`config.mk`:
```
export PLATFORM = asap7
export DESIGN_NAME = led_blink_arbiter
export DESIGN_NICKNAME = d
export VERILOG_FILES = /design/src/rtl/led_blink_arbiter.sv
export SDC_FILE = /design/constraint.sdc
export NUM_CORES = 1
export LEC_CHECK = 0
export BUFFER_PORTS_ARGS = -buffer_cell BUFx2_ASAP7_75t_R
export CAP_MARGIN = 5
export CORE_MARGIN = 1
export CORE_UTILIZATION = 59
export CORNER = BC
export CTS_CLUSTER_DIAMETER = 20
export DETAILED_ROUTE_END_ITERATION = 10
export PLACE_DENSITY = 0.82
export RECOVER_POWER = 50
export SYNTH_ARGS = -nofsm -noshare
export SYNTH_HDL_FRONTEND = slang
export SYNTH_SLANG_ARGS = --single-unit
```
`constraint.sdc`:
```
# times in ps, capacitances in fF
create_clock -name clk -period 340 [get_ports clk]
set_input_delay 68 -clock clk [delete_from_list [all_inputs] [get_ports clk]]
set_output_delay 68 -clock clk [all_outputs]
set_load 3 [all_outputs]
```
`src/rtl/led_blink_arbiter.sv`:
```
// -----------------------------------------------------------------------------
// led_blink_arbiter
//   Shares one board LED between NUM_REQ requesters. A round-robin arbiter
//   picks one requester at a time; a sequencer then blinks the LED the
//   requested number of times. Each on and off phase lasts HALF_PERIOD clocks.
//
// Parameters
//   NUM_REQ      number of requesters (1..8)
//   HALF_PERIOD  clk cycles per LED on phase and per off phase (>=1)
//   CNT_W        width of each requester's blink count
//
// Ports
//   clk        in   system clock
//   rst_n      in   asynchronous active-low reset
//   req        in   level request, one bit per requester
//   blink_cnt  in   blink counts; requester i uses [i*CNT_W +: CNT_W]
//   grant      out  one-hot, registered, high for the whole sequence
//   done       out  one-cycle pulse to the granted requester at sequence end
//   busy       out  high while a sequence is in progress
//   led        out  LED drive, registered, active-high
//
// Build option
//   LED_ARB_HEARTBEAT_EN : while idle, led toggles every 2*HALF_PERIOD cycles.
//                          The heartbeat counter is cleared while busy.
// -----------------------------------------------------------------------------
module led_blink_arbiter #(
   parameter int NUM_REQ     = 4,
   parameter int HALF_PERIOD = 24000000,
   parameter int CNT_W       = 4
) (
   input  logic                     clk,
   input  logic                     rst_n,
   input  logic [NUM_REQ-1:0]       req,
   input  logic [NUM_REQ*CNT_W-1:0] blink_cnt,
   output logic [NUM_REQ-1:0]       grant,
   output logic [NUM_REQ-1:0]       done,
   output logic                     busy,
   output logic                     led
);

   localparam int PTR_W = (NUM_REQ > 1) ? $clog2(NUM_REQ) : 1;
   localparam int PRE_W = $clog2(HALF_PERIOD + 1);
   localparam logic [PRE_W-1:0] PRE_TC = PRE_W'(HALF_PERIOD - 1);

   typedef enum logic [1:0] {S_IDLE, S_ON, S_OFF, S_DONE} state_t;

   state_t               state_q, state_d;
   logic [PTR_W-1:0]     rr_ptr_q, rr_ptr_d;
   logic [PTR_W-1:0]     winner_q, winner_d;
   logic [PRE_W-1:0]     presc_q, presc_d;
   logic [CNT_W-1:0]     remaining_q, remaining_d;
   logic [NUM_REQ-1:0]   grant_q, grant_d;
   logic                 led_q, led_d;

   logic [PTR_W-1:0]     win;
   logic                 win_vld;
   logic [CNT_W-1:0]     win_cnt;

`ifdef LED_ARB_HEARTBEAT_EN
   localparam int HB_W = $clog2(2 * HALF_PERIOD + 1);
   localparam logic [HB_W-1:0] HB_TC = HB_W'(2 * HALF_PERIOD - 1);
   logic [HB_W-1:0]      hb_q, hb_d;
`endif

   // Round-robin search starting at rr_ptr. The loop runs from the farthest
   // offset down so the nearest requester is the last one to be assigned.
   always_comb begin
      int idx;
      idx     = 0;
      win     = '0;
      win_vld = 1'b0;
      for (int i = NUM_REQ - 1; i >= 0; i--) begin
         idx = int'(rr_ptr_q) + i;
         if (idx >= NUM_REQ) idx = idx - NUM_REQ;
         if (req[idx]) begin
            win     = PTR_W'(idx);
            win_vld = 1'b1;
         end
      end
   end

   assign win_cnt = blink_cnt[int'(win) * CNT_W +: CNT_W];

   always_comb begin
      state_d     = state_q;
      rr_ptr_d    = rr_ptr_q;
      winner_d    = winner_q;
      presc_d     = presc_q;
      remaining_d = remaining_q;
      grant_d     = grant_q;
      led_d       = led_q;
`ifdef LED_ARB_HEARTBEAT_EN
      // Cleared unless idling with no request, so the heartbeat restarts
      // from zero after every sequence.
      hb_d        = '0;
`endif
      case (state_q)
         S_IDLE: begin
            if (win_vld) begin
               winner_d    = win;
               grant_d     = NUM_REQ'(1) << win;
               remaining_d = win_cnt;
               presc_d     = '0;
               if (win_cnt != '0) begin
                  state_d = S_ON;
                  led_d   = 1'b1;
               end else begin
                  state_d = S_DONE;
                  led_d   = 1'b0;
               end
            end else begin
`ifdef LED_ARB_HEARTBEAT_EN
               if (hb_q == HB_TC) begin
                  hb_d  = '0;
                  led_d = ~led_q;
               end else begin
                  hb_d  = hb_q + 1'b1;
               end
`else
               led_d = 1'b0;
`endif
            end
         end
         S_ON: begin
            if (presc_q == PRE_TC) begin
               presc_d = '0;
               led_d   = 1'b0;
               state_d = S_OFF;
            end else begin
               presc_d = presc_q + 1'b1;
            end
         end
         S_OFF: begin
            if (presc_q == PRE_TC) begin
               presc_d     = '0;
               remaining_d = remaining_q - 1'b1;
               // remaining is >=1 here, so this is the "reaches zero" test.
               if (remaining_q == CNT_W'(1)) begin
                  state_d = S_DONE;
                  led_d   = 1'b0;
               end else begin
                  state_d = S_ON;
                  led_d   = 1'b1;
               end
            end else begin
               presc_d = presc_q + 1'b1;
            end
         end
         S_DONE: begin
            grant_d  = '0;
            led_d    = 1'b0;
            state_d  = S_IDLE;
            rr_ptr_d = (winner_q == PTR_W'(NUM_REQ - 1)) ? '0 : winner_q + 1'b1;
         end
         default: state_d = S_IDLE;
      endcase
   end

   always_ff @(posedge clk or negedge rst_n) begin
      if (!rst_n) begin
         state_q     <= S_IDLE;
         rr_ptr_q    <= '0;
         winner_q    <= '0;
         presc_q     <= '0;
         remaining_q <= '0;
         grant_q     <= '0;
         led_q       <= 1'b0;
`ifdef LED_ARB_HEARTBEAT_EN
         hb_q        <= '0;
`endif
      end else begin
         state_q     <= state_d;
         rr_ptr_q    <= rr_ptr_d;
         winner_q    <= winner_d;
         presc_q     <= presc_d;
         remaining_q <= remaining_d;
         grant_q     <= grant_d;
         led_q       <= led_d;
`ifdef LED_ARB_HEARTBEAT_EN
         hb_q        <= hb_d;
`endif
      end
   end

   assign grant = grant_q;
   assign led   = led_q;
   assign busy  = (state_q != S_IDLE);
   // DONE lasts one cycle, so gating the registered grant gives the pulse.
   assign done  = (state_q == S_DONE) ? grant_q : '0;

endmodule
```
* After elaboration in Yosys (flattened, before gate mapping)
Cells that the tools add are included.
** Storage, ports and cells
- Register bits :: 40
- Word-level logic and storage cells :: 95
** Cells by class
- Equal/unequal tests :: 9
- Add/sub/neg operators :: 10
- Mux-type cells :: 46
- Order comparisons :: 8
- Reduce and logical (&&, ||, !) cells :: 13
- Shift operators :: 2
** Operators by type and width (count)
- $lt A32 B4 Y1 const B :: 4
- $mux W32 :: 4
- $mux W25 :: 2
- $pmux W25 S2 :: 1
- $add A25 B1 Y25 const B :: 1
- $eq A25 B25 Y1 const B :: 1
- $mux W2 :: 10
- $mux W1 :: 17
- $mux W4 :: 4
- $pmux W4 S2 :: 2
- $shiftx A16 B5 Y4 :: 1
- $sub A3 B3 Y4 const B :: 3
- $ge A3 B3 Y1 const B :: 3
- $bmux W1 S2 :: 4
- $pmux W2 S4 :: 1
- $reduce_and A2 Y1 :: 4
- $reduce_bool A2 Y1 :: 4
- $add A2 B2 Y3 const B :: 2
- $eq A2 B2 Y1 const B :: 3
- $ne A2 B2 Y1 const B :: 3
- $reduce_and A3 Y1 :: 2
- $eq A4 B1 Y1 const B :: 1
- $pmux W1 S4 :: 1
- $reduce_bool A4 Y1 :: 1
- 9 further kinds :: 9

* Depth between registers and ports, before layout
Gate-level depths: netlist of run 1.
- Word-level depth :: 15
- Depth in mapped cells :: 9

* Worst setup path before layout of run 1
Ideal clock, no wire load.
- Path kind :: reg-to-reg
- From :: register presc_q[12]
- To :: register presc_q[24]
- Stages on the path, launching flop included :: 8
- Period minus slack after synthesis :: 268.4 ps
- Library setup time :: 14.6 ps
- Setup slack :: 71.6 ps
- Arrival time :: 253.8 ps
- Cells stage by stage :: DFFASRHQNx1 > OR4x1 > OR5x1 > OR3x1 > OR4x1 > OR5x1 > XNOR2x1 > AND2x4
** Between the ends
- Cells in the longest elaborated chain, start to end :: 3
- Elaborated cells on any way between the ends :: 4
- Classes of those cells :: 1 x add/sub; 1 x eq/ne; 2 x mux
** Ends and longest elaborated chain
- start, declared :: RTL line 50 : logic [PRE_W-1:0] presc_q, presc_d;
- start signal, assigned :: RTL line 175 : presc_q <= presc_d;
- $add A25 B1 Y25 / $eq A25 B25 Y1 (equally long branches)
- $mux W25 (*) :: RTL line 125, 134
- $pmux W25 S2 (*) :: RTL line 97 : case (state_q)
Mark *: on every way between the ends. The rest lies on a longest branch, timed or not.
A chain may end at the register's enable or synchronous reset.

* Final worst setup path of run 1
Same ends and word-level chain as after synthesis.

==> impl_results.md, run 1 <==
* RSZ-0062 raised after global routing: no
* Max Freq at 3580 MHz
* Nets at 347
* Critical path peak fanout at 5
* Mean post-synth cell area at 0.141 um2
* Max cap viols at 0
* GR Util M4 at 0.0256
* Main synth FF type: DFFASRHQNx1
* Sequential area share after synthesis at 0.425
* Startpoint types: flop
* Cell count after synthesis at 253
* Post-synthesis async set-or-reset flop share at 1.00
* Rows at 28
* Overflow after GRT at 0
* Fill cells at 312
* Pins Over Slew Limit at 0
* Root Buffer: BUFx2
* Req. time, crit path at 371 ps
* I/O Pins at 32
* Top post-synthesis cells by count: 40 x DFFASRHQNx1, 23 x AND2x2, 23 x AO21x1
* Clk slew on worst S/H paths at 29 ps
* Grt M2 use at 0.180
* Crit end category: flop
* Die area at 95.5 um2
* Most Crowded Layer GR: M2
* Antenna viol nets, final at 0
* Peak supply drop at 2080 uV
* Layout Skew at 4.66 ps
* Gpl congestion at 0.588
* Clock Latency Late Sink at 41 ps
* Kind of critical path: flop to flop
* Pwr dens at 6180 nW/um2
* Synth area leader: DFFASRHQNx1
* Relative slew slack at 0.610
* 1st-iter DRT viols at 44
* Clk buf depth at 2
* Die height at 9.77 um
* Synth top area share at 0.425
* Outcome: finished clean
* Vias at 2577
* First-pass GRT wire length at 1020 um
* Die width at 9.77 um
* Setup TNS Final at 0 ps
* Fin crit share at 0.822
* Largest net degree at the start of global routing at 41
* Via density at 6.75
* Wire per inst at 1.59 um
* Setup Viol. Count Final at 0
* I/O Buffers at 31
* Post-CTS Setup Inserts at 0
* Final non-filler cell total at 382
* TritonCTS clock tree: done
* Placed Instances at 374
* Worst Max-Slew Pin Slew at 125 ps
* Vias in the first global route at 2427
* GR Util M3 at 0.154
* Class of the worst hold path: flop to flop
* CTS-repair resized insts at 0
* Total GRT Usage at 0.0804
* Fin crit period at 279 ps
* Most frequent cell after synthesis: DFFASRHQNx1
* Hold_buf cts at 0
* Layout cell share with drive strength beyond 1 at 0.325
* Yosys reg bits at 40
* Core box area at 58.4 um2
* WP data arrival at 311 ps
* Yosys cell types at 28
* WL final at 608 um
* TritonCTS Buffers at 5
* Post-route DRC at 0
* Hold_ws at 42.4 ps
* Post-Syn Area at 35.7 um2
* Syn. warnings at 1
* HPWL Detailed at 467 um
* Initial Utilization at 0.611
* P_leak at 23.7 nW
* Area Overhead vs Synth at 16.7%
* Final Hold Fails at 0
* TritonRoute pass-1 iters at 4
* Number of H-tree levels at 2
* Synth top area cells: DFFASRHQNx1 43%, AND2x2 5.6%, AO21x1 5.6%
* Antenna diodes at 0
* CTS Sinks at 40
final cells by class:
cell class / count / area [um2] / area share
clock inverters: 2 / 0.175 / 0.00420
multi-input cells: 184 / 19.1 / 0.458
repair buffers: 32 / 2.35 / 0.0564
tie cells: 40 / 1.75 / 0.0420
clock buffers: 6 / 0.539 / 0.0130
flip-flops and latches: 40 / 15.2 / 0.364
inverters: 22 / 0.962 / 0.0231
well taps: 56 / 1.63 / 0.0392
per-layer routing:
| layer | part of all wire | wire length (um) |
|---|---|---|
| M6 | 0 | 0 |
| M7 | 0 | 0 |
| M2 | 0.38 | 228 |
| M5 | 0.063 | 38 |
| M3 | 0.48 | 289 |
| M4 | 0.084 | 51 |
placed cells by master (no fill, tap or decap), types with 2 or more instances in the layout:
master       synthesis  final
OA21x2              13     13
XOR2x2               5      5
DFFASRHQNx1         40     40
AND3x1              15     15
INVx1               22     22
TIEHIx1              1     40
AND2x2              23     23
OR5x1                2      2
OR2x2                8      8
AND4x1               2      2
AOI21x1              4      4
OR3x1               11     11
AO221x1              4      4
NAND2x1             12     12
XNOR2x2              5      5
OAI21x1             14     14
AO32x1               4      4
OR4x1               10     10
AO21x1              23     23
NOR2x1              13     13
OA31x2               3      3
OA211x2              8      8
INVx4                0      2
BUFx2                6     36
logic make-up (layout without fill, tap and decap cells):
group	count (synthesis)	in the layout	synth area share
buffers and inverters	28	62	0.0392
AO/OA/AOI/OAI	74	74	0.231
flip-flops	40	40	0.425
other	1	40	0.00123
AND/OR/NAND/NOR	99	99	0.254
XOR/XNOR	11	11	0.0499
critical path, cell delays in order (launching register included):
cell         delay, ps
DFFASRHQNx1         59
OR4x1               37
OR5x1               34
OR3x1               30
OR4x1               40
OR5x1               42
XNOR2x1             12
AND2x4              15
power by group:
part	internal (mW)	switching, mW	total (mW)
Combinational	0.0132	0.0170	0.0303
Sequential	0.128	0	0.128
Clock	0.0372	0.0618	0.0989
stage by stage:
stage,power [mW],cell area [um2],setup slack [ps],utilization
4_1_cts,0.259,41.6,61.9,0.713
2_1_floorplan,0.152,37.4,71.6,-
3_5_place_dp,0.162,40.9,63.6,0.701
3_3_place_gp,0.162,40.9,65.5,0.701
5_1_grt,0.264,41.6,54.5,0.713
6_report,0.257,41.6,60.6,0.713
path summary, 6_finish.rpt:
path                             start             end  slack, ps  depth (start not counted)
min in group asynchronous        rst_n      presc_q[4]         46                          1
min reg2reg                winner_q[1]     winner_q[1]         42                          1
max in group asynchronous        rst_n  remaining_q[0]        267                          1
max                        presc_q[12]     presc_q[24]         61                          7
max reg2reg                presc_q[12]     presc_q[24]         61                          7
min                        winner_q[1]     winner_q[1]         42                          1
sequential cells by signal, indices dropped and copies added, names as in the netlist:
register,count
grant,4
led,1
presc_q,25
remaining_q,4
rr_ptr_q,2
state_q,2
winner_q,2
Power figures use the tool's default switching activity.
==> inputs of run 2 (changes only) <==
--- a/config.mk
+++ b/config.mk
@@ -5,10 +5,11 @@
 export SDC_FILE = /design/constraint.sdc
 export NUM_CORES = 1
 export LEC_CHECK = 0
+export ABC_AREA = 1
 export BUFFER_PORTS_ARGS = -buffer_cell BUFx2_ASAP7_75t_R
 export CAP_MARGIN = 5
 export CORE_MARGIN = 1
-export CORE_UTILIZATION = 59
+export CORE_UTILIZATION = 60
 export CORNER = BC
 export CTS_CLUSTER_DIAMETER = 20
 export DETAILED_ROUTE_END_ITERATION = 10
==> constraint.sdc (replaced) <==
# times in ps, capacitances in fF
create_clock -name clk -period 260 [get_ports clk]
set_input_delay 52 -clock clk [delete_from_list [all_inputs] [get_ports clk]]
set_output_delay 52 -clock clk [all_outputs]
set_load 3 [all_outputs]
==> run 2 against run 1 <==
Compared with the run above:
- the flow now finishes with violations (negative setup slack)
- power rose by 37%
- combinational power rose to 2.6 times the previous value
- critical path depth rose by 7
- worst hold slack got worse by 16 ps
- highest routed layer unchanged
- clock power rose by 16%
- worst setup slack got worse by 66 ps
- largest cell class unchanged
- flip-flop and latch count did not move
- die area rose by 26%
- first-iteration DRC count rose by 130%
- largest power group unchanged
- clock skew fell by 0.64 ps
- cell count rose by 48%
==> impl_results.md, run 2 <==
* Outcome: complete, but fails checks
* Failing checks: negative setup slack
* Delay-heaviest family, CP: simple AND/OR/NAND/NOR gates
* Most frequent cell after synthesis: INVx1
* Most common cell after layout, fill and taps aside: INVx1
* HPWL Detailed at 690 um (+48%)
* Relative slew slack at 0.548 (-0.0623)
* Area of the multi-input gates at 29.0 um2 (+52%)
* Post-Syn Area at 48.3 um2 (+36%)
* 1st-iter DRT viols at 103 (+130%)
* Wire per inst at 1.58 um (-0.74%)
* Antenna viol nets, final at 0 (unchanged)
* Initial Utilization at 0.628 (+0.0171)
* Worst Path Buf+Inv at 3 (+3)
* Number of H-tree levels at 2 (unchanged)
* Main synth FF type: DFFASRHQNx1
* Flop2flop setup slack at -5 ps (-66 ps)
* Yosys reg bits at 40 (unchanged)
* Total power at 0.352 mW (+37%)
* Vias in the first global route at 3366 (+39%)
* Antenna diodes at 0 (unchanged)
* Core box area at 77.0 um2 (+32%)
* CTS Sinks at 40 (unchanged)
* Layout Skew at 4.02 ps (-0.641 ps)
* Total GRT Usage at 0.0928 (+0.0124)
* Max cap viols at 0 (unchanged)
* Die height at 11.0 um (+12%)
* Top post-synthesis cells by count: 67 x INVx1, 49 x NOR2x1, 40 x DFFASRHQNx1
* FF-to-FF End: state_q[1]
* Fin crit period at 265 ps (-14.4 ps)
* Critical path peak fanout at 8 (+3)
* Sequential area share after synthesis at 0.314 (-0.112)
* Layout cell share with drive strength beyond 1 at 0.288 (-0.0372)
* Setup TNS Final at -11.2 ps (-11.2 ps)
* Worst R2R Start: rr_ptr_q[0]
* Nets at 521 (+50%)
* Post-synthesis async set-or-reset flop share at 1.00 (unchanged)
* WL final at 891 um (+47%)
* P_leak at 37.9 nW (+60%)
* Die area at 120 um2 (+26%)
* Clock Latency Late Sink at 40 ps (about the same)
* Pins Over Slew Limit at 0 (unchanged)
* Register area at 15.2 um2 (unchanged)
* Fin worst setup slack at -5.04 ps (-65.6 ps)
* Pwr dens at 6050 nW/um2 (-2.0%)
* Clk slew on worst S/H paths at 29 ps (about the same)
* Area Overhead vs Synth at 20.3%
* Worst-path cell chain: BUFx6f -> BUFx6f -> NAND2x2 -> AOI21x1 -> NOR2x2 -> OAI21x1 -> BUFx3 -> NOR2x2 -> NOR3x1 -> OAI21x1 -> NAND2x2 -> NOR2x2 -> AOI21x1 -> OAI21x1
* Die width at 11.0 um (+12%)
* Kind of critical path: flop to flop
* RSZ-0062 raised after global routing: yes
* Vias at 3591 (+39%)
* Rows at 32 (+14%)
* Clk buf depth at 2 (unchanged)
* Synth area leader: DFFASRHQNx1
* Syn. warnings at 1 (unchanged)
* Worst Reg-to-Reg Cells at 14 (+7)
* Mean post-synth cell area at 0.124 um2 (-12%)
* TritonCTS Buffers at 5 (unchanged)
* Root Buffer: BUFx2
* I/O Buffers at 31 (unchanged)
* Cell count after synthesis at 390 (+54%)
* Fill cells at 382 (+22%)
* Req. time, crit path at 287 ps (-85 ps)
* Synth top area share at 0.314 (-0.112)
* Worst Max-Slew Pin Slew at 145 ps (+19.9 ps)
* Synth top area cells: DFFASRHQNx1 31%, NOR2x1 8.9%, AOI21x1 7.5%
* First-pass GRT wire length at 1500 um (+48%)
* Fin util at 0.755 (+0.0425)
* Largest net degree at the start of global routing at 41 (unchanged)
* WP data arrival at 292 ps (-19 ps)
* Yosys cell types at 34 (+21%)
* Fin crit share at 1.02 (+0.198)
* Setup Viol. Count Final at 3 (+3)
* Gpl congestion at 0.588 (about the same)
* Class of the worst hold path: primary input to async pin
* Via density at 6.37 (-5.6%)
* TritonCTS clock tree: done
* Max Freq at 3770 MHz (+5.4%)
* Startpoint types: flop
* Reg with most FFs: presc_q
* I/O Pins at 32 (unchanged)
* Largest register FFs at 25 (unchanged)
* CP max stage delay at 51 ps (-9 ps)
* Hold_buf cts at 0 (unchanged)
* Post-route DRC at 0 (unchanged)
* Crit end category: flop
* Overflow after GRT at 0 (unchanged)
* Peak supply drop at 2750 uV (+32%)
* TritonRoute pass-1 iters at 4 (unchanged)
* Most frequent cells in the layout: 65 x INVx1, 49 x NOR2x1, 40 x DFFASRHQNx1, 40 x TIEHIx1, 36 x BUFx2
* Final Hold Fails at 0 (unchanged)
* Worst path slowest cell: DFFASRHQNx1
## run 2: logic make-up (layout without fill, tap and decap cells)
family                    count (synthesis)  count (layout)  share of synthesized area
and+or+nand+nor                         169             169                      0.352
AOI/OAI and AO/OA                        91              91                      0.212
buffers and inverters                    80             151                     0.0911
DFF                                      40              40                      0.314
xor gates and xnor gates                  9               9                     0.0305
other                                     1              40                   0.000905
## run 2: worst max-delay path by stage
stage | startpoint | end | slack [ps] | cells past startpoint
after floorplan | rr_ptr_q[0] | state_q[1] | 0.3 | 13
after global placement | req[2] | presc_q[8] | -2 | 12
after detailed placement | req[2] | presc_q[8] | -4 | 12
after CTS | rr_ptr_q[0] | state_q[1] | -1 | 15
after global routing | rr_ptr_q[0] | state_q[1] | -15 | 14
final | rr_ptr_q[0] | state_q[1] | -5 | 14
## run 2: metal layers
metal,GRT usage,share of wire,wire [um],vias to the layer above
M4,0.0202,0.086,77,28
M6,0,0,0,0
M3,0.193,0.52,462,196
M5,0.0185,0.028,25,0
M2,0.219,0.37,326,1941
M1,-,-,-,1426
M7,0,0,0,-
## run 2: power breakdown
part / internal, mW / leakage, nW / switching, mW
Sequential: 0.157 / 4.55 / 0
Combinational: 0.0279 / 33.0 / 0.0516
Clock: 0.0328 / 0.364 / 0.0823
## run 2: worst register-to-register path: stages, from the launching register on
cell	delay, ps
DFFASRHQNx1	51
BUFx6f	20
BUFx6f	15
NAND2x2	11
AOI21x1	15
NOR2x2	12
OAI21x1	14
BUFx3	18
NOR2x2	21
NOR3x1	22
OAI21x1	15
NAND2x2	11
NOR2x2	9
AOI21x1	9
OAI21x1	9
## run 2: final cells by class
type | instances | area share
clock buffer | 5 | 0.00627
clock inverter | 3 | 0.00376
tap | 64 | 0.0321
tie | 40 | 0.0301
inverter | 70 | 0.0544
sequential | 40 | 0.261
timing repair buffer | 73 | 0.115
multi-input combinational | 269 | 0.498
## run 2: through the flow
step | hold WS, ps | area (um2) | cells | worst slack (ps)
floorplan | 35.1 | 50.2 | 429 | 0.295
global placement | 40.4 | 55.4 | 538 | -1.81
detailed placement | 39.8 | 55.4 | 538 | -3.79
CTS | 33.1 | 57.3 | 556 | -1.18
global route | 33.8 | 58.2 | 564 | -14.6
finish | 26.4 | 58.2 | 564 | -5.04
## run 2: what timing repair did
item	CTS	global route
endpoints found under the hold margin	0	0
endpoints found under the setup margin	7	14
gates resized for setup	8	4
pin swaps	0	3
gates cloned	1	1
setup buffers	9	7
==> inputs of run 3 (changes only) <==
--- a/config.mk
+++ b/config.mk
@@ -14,7 +14,7 @@
 export CTS_CLUSTER_DIAMETER = 20
 export DETAILED_ROUTE_END_ITERATION = 10
 export PLACE_DENSITY = 0.82
-export RECOVER_POWER = 50
+export RECOVER_POWER = 100
 export SYNTH_ARGS = -nofsm -noshare
 export SYNTH_HDL_FRONTEND = slang
 export SYNTH_SLANG_ARGS = --single-unit
==> run 3 against run 2 <==
Compared with the run above:
- the flow still finishes with violations (negative setup slack)
- sequential share of layout area hardly changed
- clock-buffer cell count stayed put
- worst hold slack stayed put
- register-to-register slack hardly changed
- non-clock buffer count stayed put
- power stayed put
- flip-flop and latch count stayed put
==> impl_results.md, run 3 (same netlist as run 2, synthesis figures left out) <==
* Outcome: complete, but fails checks
* Failing checks: negative setup slack
* CTS Sinks at 40 (unchanged)
* Worst-path cell chain: BUFx6f -> BUFx6f -> NAND2x2 -> AOI21x1 -> NOR2x2 -> OAI21x1 -> BUFx3 -> NOR2x2 -> NOR3x1 -> OAI21x1 -> NAND2x2 -> NOR2x2 -> AOI21x1 -> OAI21x1
* Pwr dens at 6050 nW/um2 (about the same)
* Worst Max-Slew Pin Slew at 145 ps (unchanged)
* Core box area at 77.0 um2 (unchanged)
* Req. time, crit path at 287 ps (about the same)
* Relative slew slack at 0.548 (unchanged)
* Largest net degree at the start of global routing at 41 (unchanged)
* Register area at 15.2 um2 (unchanged)
* I/O Pins at 32 (unchanged)
* Startpoint types: flop
* Wire per inst at 1.58 um (unchanged)
* Via density at 6.37 (unchanged)
* Area of the multi-input gates at 29.0 um2 (unchanged)
* Final Hold Fails at 0 (unchanged)
* CP max stage delay at 51 ps (about the same)
* I/O Buffers at 31 (unchanged)
* Clock Latency Late Sink at 40 ps (about the same)
* Critical path peak fanout at 8 (unchanged)
* Layout Skew at 4.02 ps (unchanged)
* Peak supply drop at 2750 uV (unchanged)
* Pins Over Slew Limit at 0 (unchanged)
* TritonCTS Buffers at 5 (unchanged)
* Most frequent cells in the layout: 65 x INVx1, 49 x NOR2x1, 40 x DFFASRHQNx1, 40 x TIEHIx1, 37 x BUFx2
* Root Buffer: BUFx2
* Vias at 3591 (unchanged)
* WP data arrival at 292 ps (about the same)
* Fill cells at 381 (-0.26%)
* Clk buf depth at 2 (unchanged)
* Overflow after GRT at 0 (unchanged)
* Combinational share of power at 0.226 (about the same)
* First-pass GRT wire length at 1500 um (unchanged)
* Max cap viols at 0 (unchanged)
* Gpl congestion at 0.588 (unchanged)
* Reg with most FFs: presc_q
* Die width at 11.0 um (unchanged)
* Sequential power share at 0.447 (about the same)
* Setup TNS Final at -11.2 ps (-0.000200 ps)
* Most common cell after layout, fill and taps aside: INVx1
* TritonCTS clock tree: done
* Int Pwr at 0.218 mW (unchanged)
* Clk slew on worst S/H paths at 29 ps (about the same)
* TritonRoute pass-1 iters at 4 (unchanged)
* Switching power at 0.134 mW (unchanged)
* Worst R2R Start: rr_ptr_q[0]
* Setup Viol. Count Final at 3 (unchanged)
* Crit path launch: rr_ptr_q[0]
* WL final at 891 um (unchanged)
* RSZ-0062 raised after global routing: yes
* Initial Utilization at 0.628 (unchanged)
* Fin crit period at 265 ps (+0.000110 ps)
* Pre-CTS WS at -3.79 ps (unchanged)
* Layout cell share with drive strength beyond 1 at 0.288 (unchanged)
* Clock power share at 0.327 (about the same)
* Largest register FFs at 25 (unchanged)
* Post-route DRC at 0 (unchanged)
* Kind of critical path: flop to flop
* Total GRT Usage at 0.0928 (unchanged)
* Worst path slowest cell: DFFASRHQNx1
* 1st-iter DRT viols at 103 (unchanged)
* Rows at 32 (unchanged)
* Vias in the first global route at 3366 (unchanged)
* Crit end category: flop
* Nets at 521 (unchanged)
* Die area at 120 um2 (unchanged)
* Die height at 11.0 um (unchanged)
* Area Overhead vs Synth at 20.3% (about the same)
* Class of the worst hold path: primary input to async pin
* Switching Share at 0.380 (unchanged)
* Max Freq at 3770 MHz (unchanged)
* Worst Reg-to-Reg Cells at 14 (unchanged)
* Fin crit share at 1.02 (about the same)
* Fin worst setup slack at -5.04 ps (-0.000110 ps)
* Number of H-tree levels at 2 (unchanged)
* Antenna viol nets, final at 0 (unchanged)
* Antenna diodes at 0 (unchanged)
* HPWL Detailed at 690 um (unchanged)
* P_leak at 37.8 nW (about the same)
-- run 3: layout make-up --
type	count	share of cell area
Sequential cell	40	0.261
Inverter	70	0.0544
Clock buffer	5	0.00627
Timing Repair Buffer	73	0.114
Multi-Input combinational cell	269	0.498
Tie cell	40	0.0301
Tap cell	64	0.0321
Clock inverter	3	0.00376
-- run 3: routing by layer --
layer / track usage / share of wire / routed length [um] / up-vias
M1: - / - / - / 1426
M2: 0.219 / 0.37 / 326 / 1941
M3: 0.193 / 0.52 / 462 / 196
M4: 0.0202 / 0.086 / 77 / 28
M5: 0.0185 / 0.028 / 25 / 0
M6: 0 / 0 / 0 / 0
M7: 0 / 0 / 0 / -
-- run 3: power groups by stage --
stage	logic (mW)	clock network [mW]	registers, mW
6_report	0.0795	0.115	0.157
5_1_grt	0.0837	0.122	0.157
4_1_cts	0.0792	0.116	0.157
3_5_place_dp	0.0780	0	0.163
3_3_place_gp	0.0771	0	0.163
2_1_floorplan	0.0586	0	0.162
-- run 3: metrics by stage --
step | power [mW] | hold WS, ps | area (um2) | cells | utilization
floorplan | 0.221 | 35.1 | 50.2 | 429 | -
global placement | 0.240 | 40.4 | 55.4 | 538 | 0.720
detailed placement | 0.241 | 39.8 | 55.4 | 538 | 0.720
CTS | 0.353 | 33.1 | 57.3 | 556 | 0.744
global route | 0.363 | 33.8 | 58.1 | 564 | 0.755
finish | 0.352 | 26.4 | 58.1 | 564 | 0.755
-- run 3: timing repair --
action / CTS / global route
resized for setup: 8 / 4
hold buffers: 0 / 0
setup endpoints to repair: 7 / 14
setup buffers: 9 / 7
cloned: 1 / 1
endpoints found under the hold margin: 0 / 0
pin swaps: 0 / 3
-- run 3: worst paths after layout --
path	endpoint	slack [ps]
max	state_q[1]	-5
max in group asynchronous	winner_q[0]	196
min in group clk	presc_q[6]	45
max reg2reg	state_q[1]	-5
min	presc_q[13]	26
min reg2reg	presc_q[6]	45
-- run 3: critical path: cells and delay by family, from the launching register on --
kind                   cells  cell delay [ps]
AND/OR/NAND/NOR            6               81
AO/OA/AOI/OAI              5               62
buffers and inverters      3               51
flip-flops                 1               51
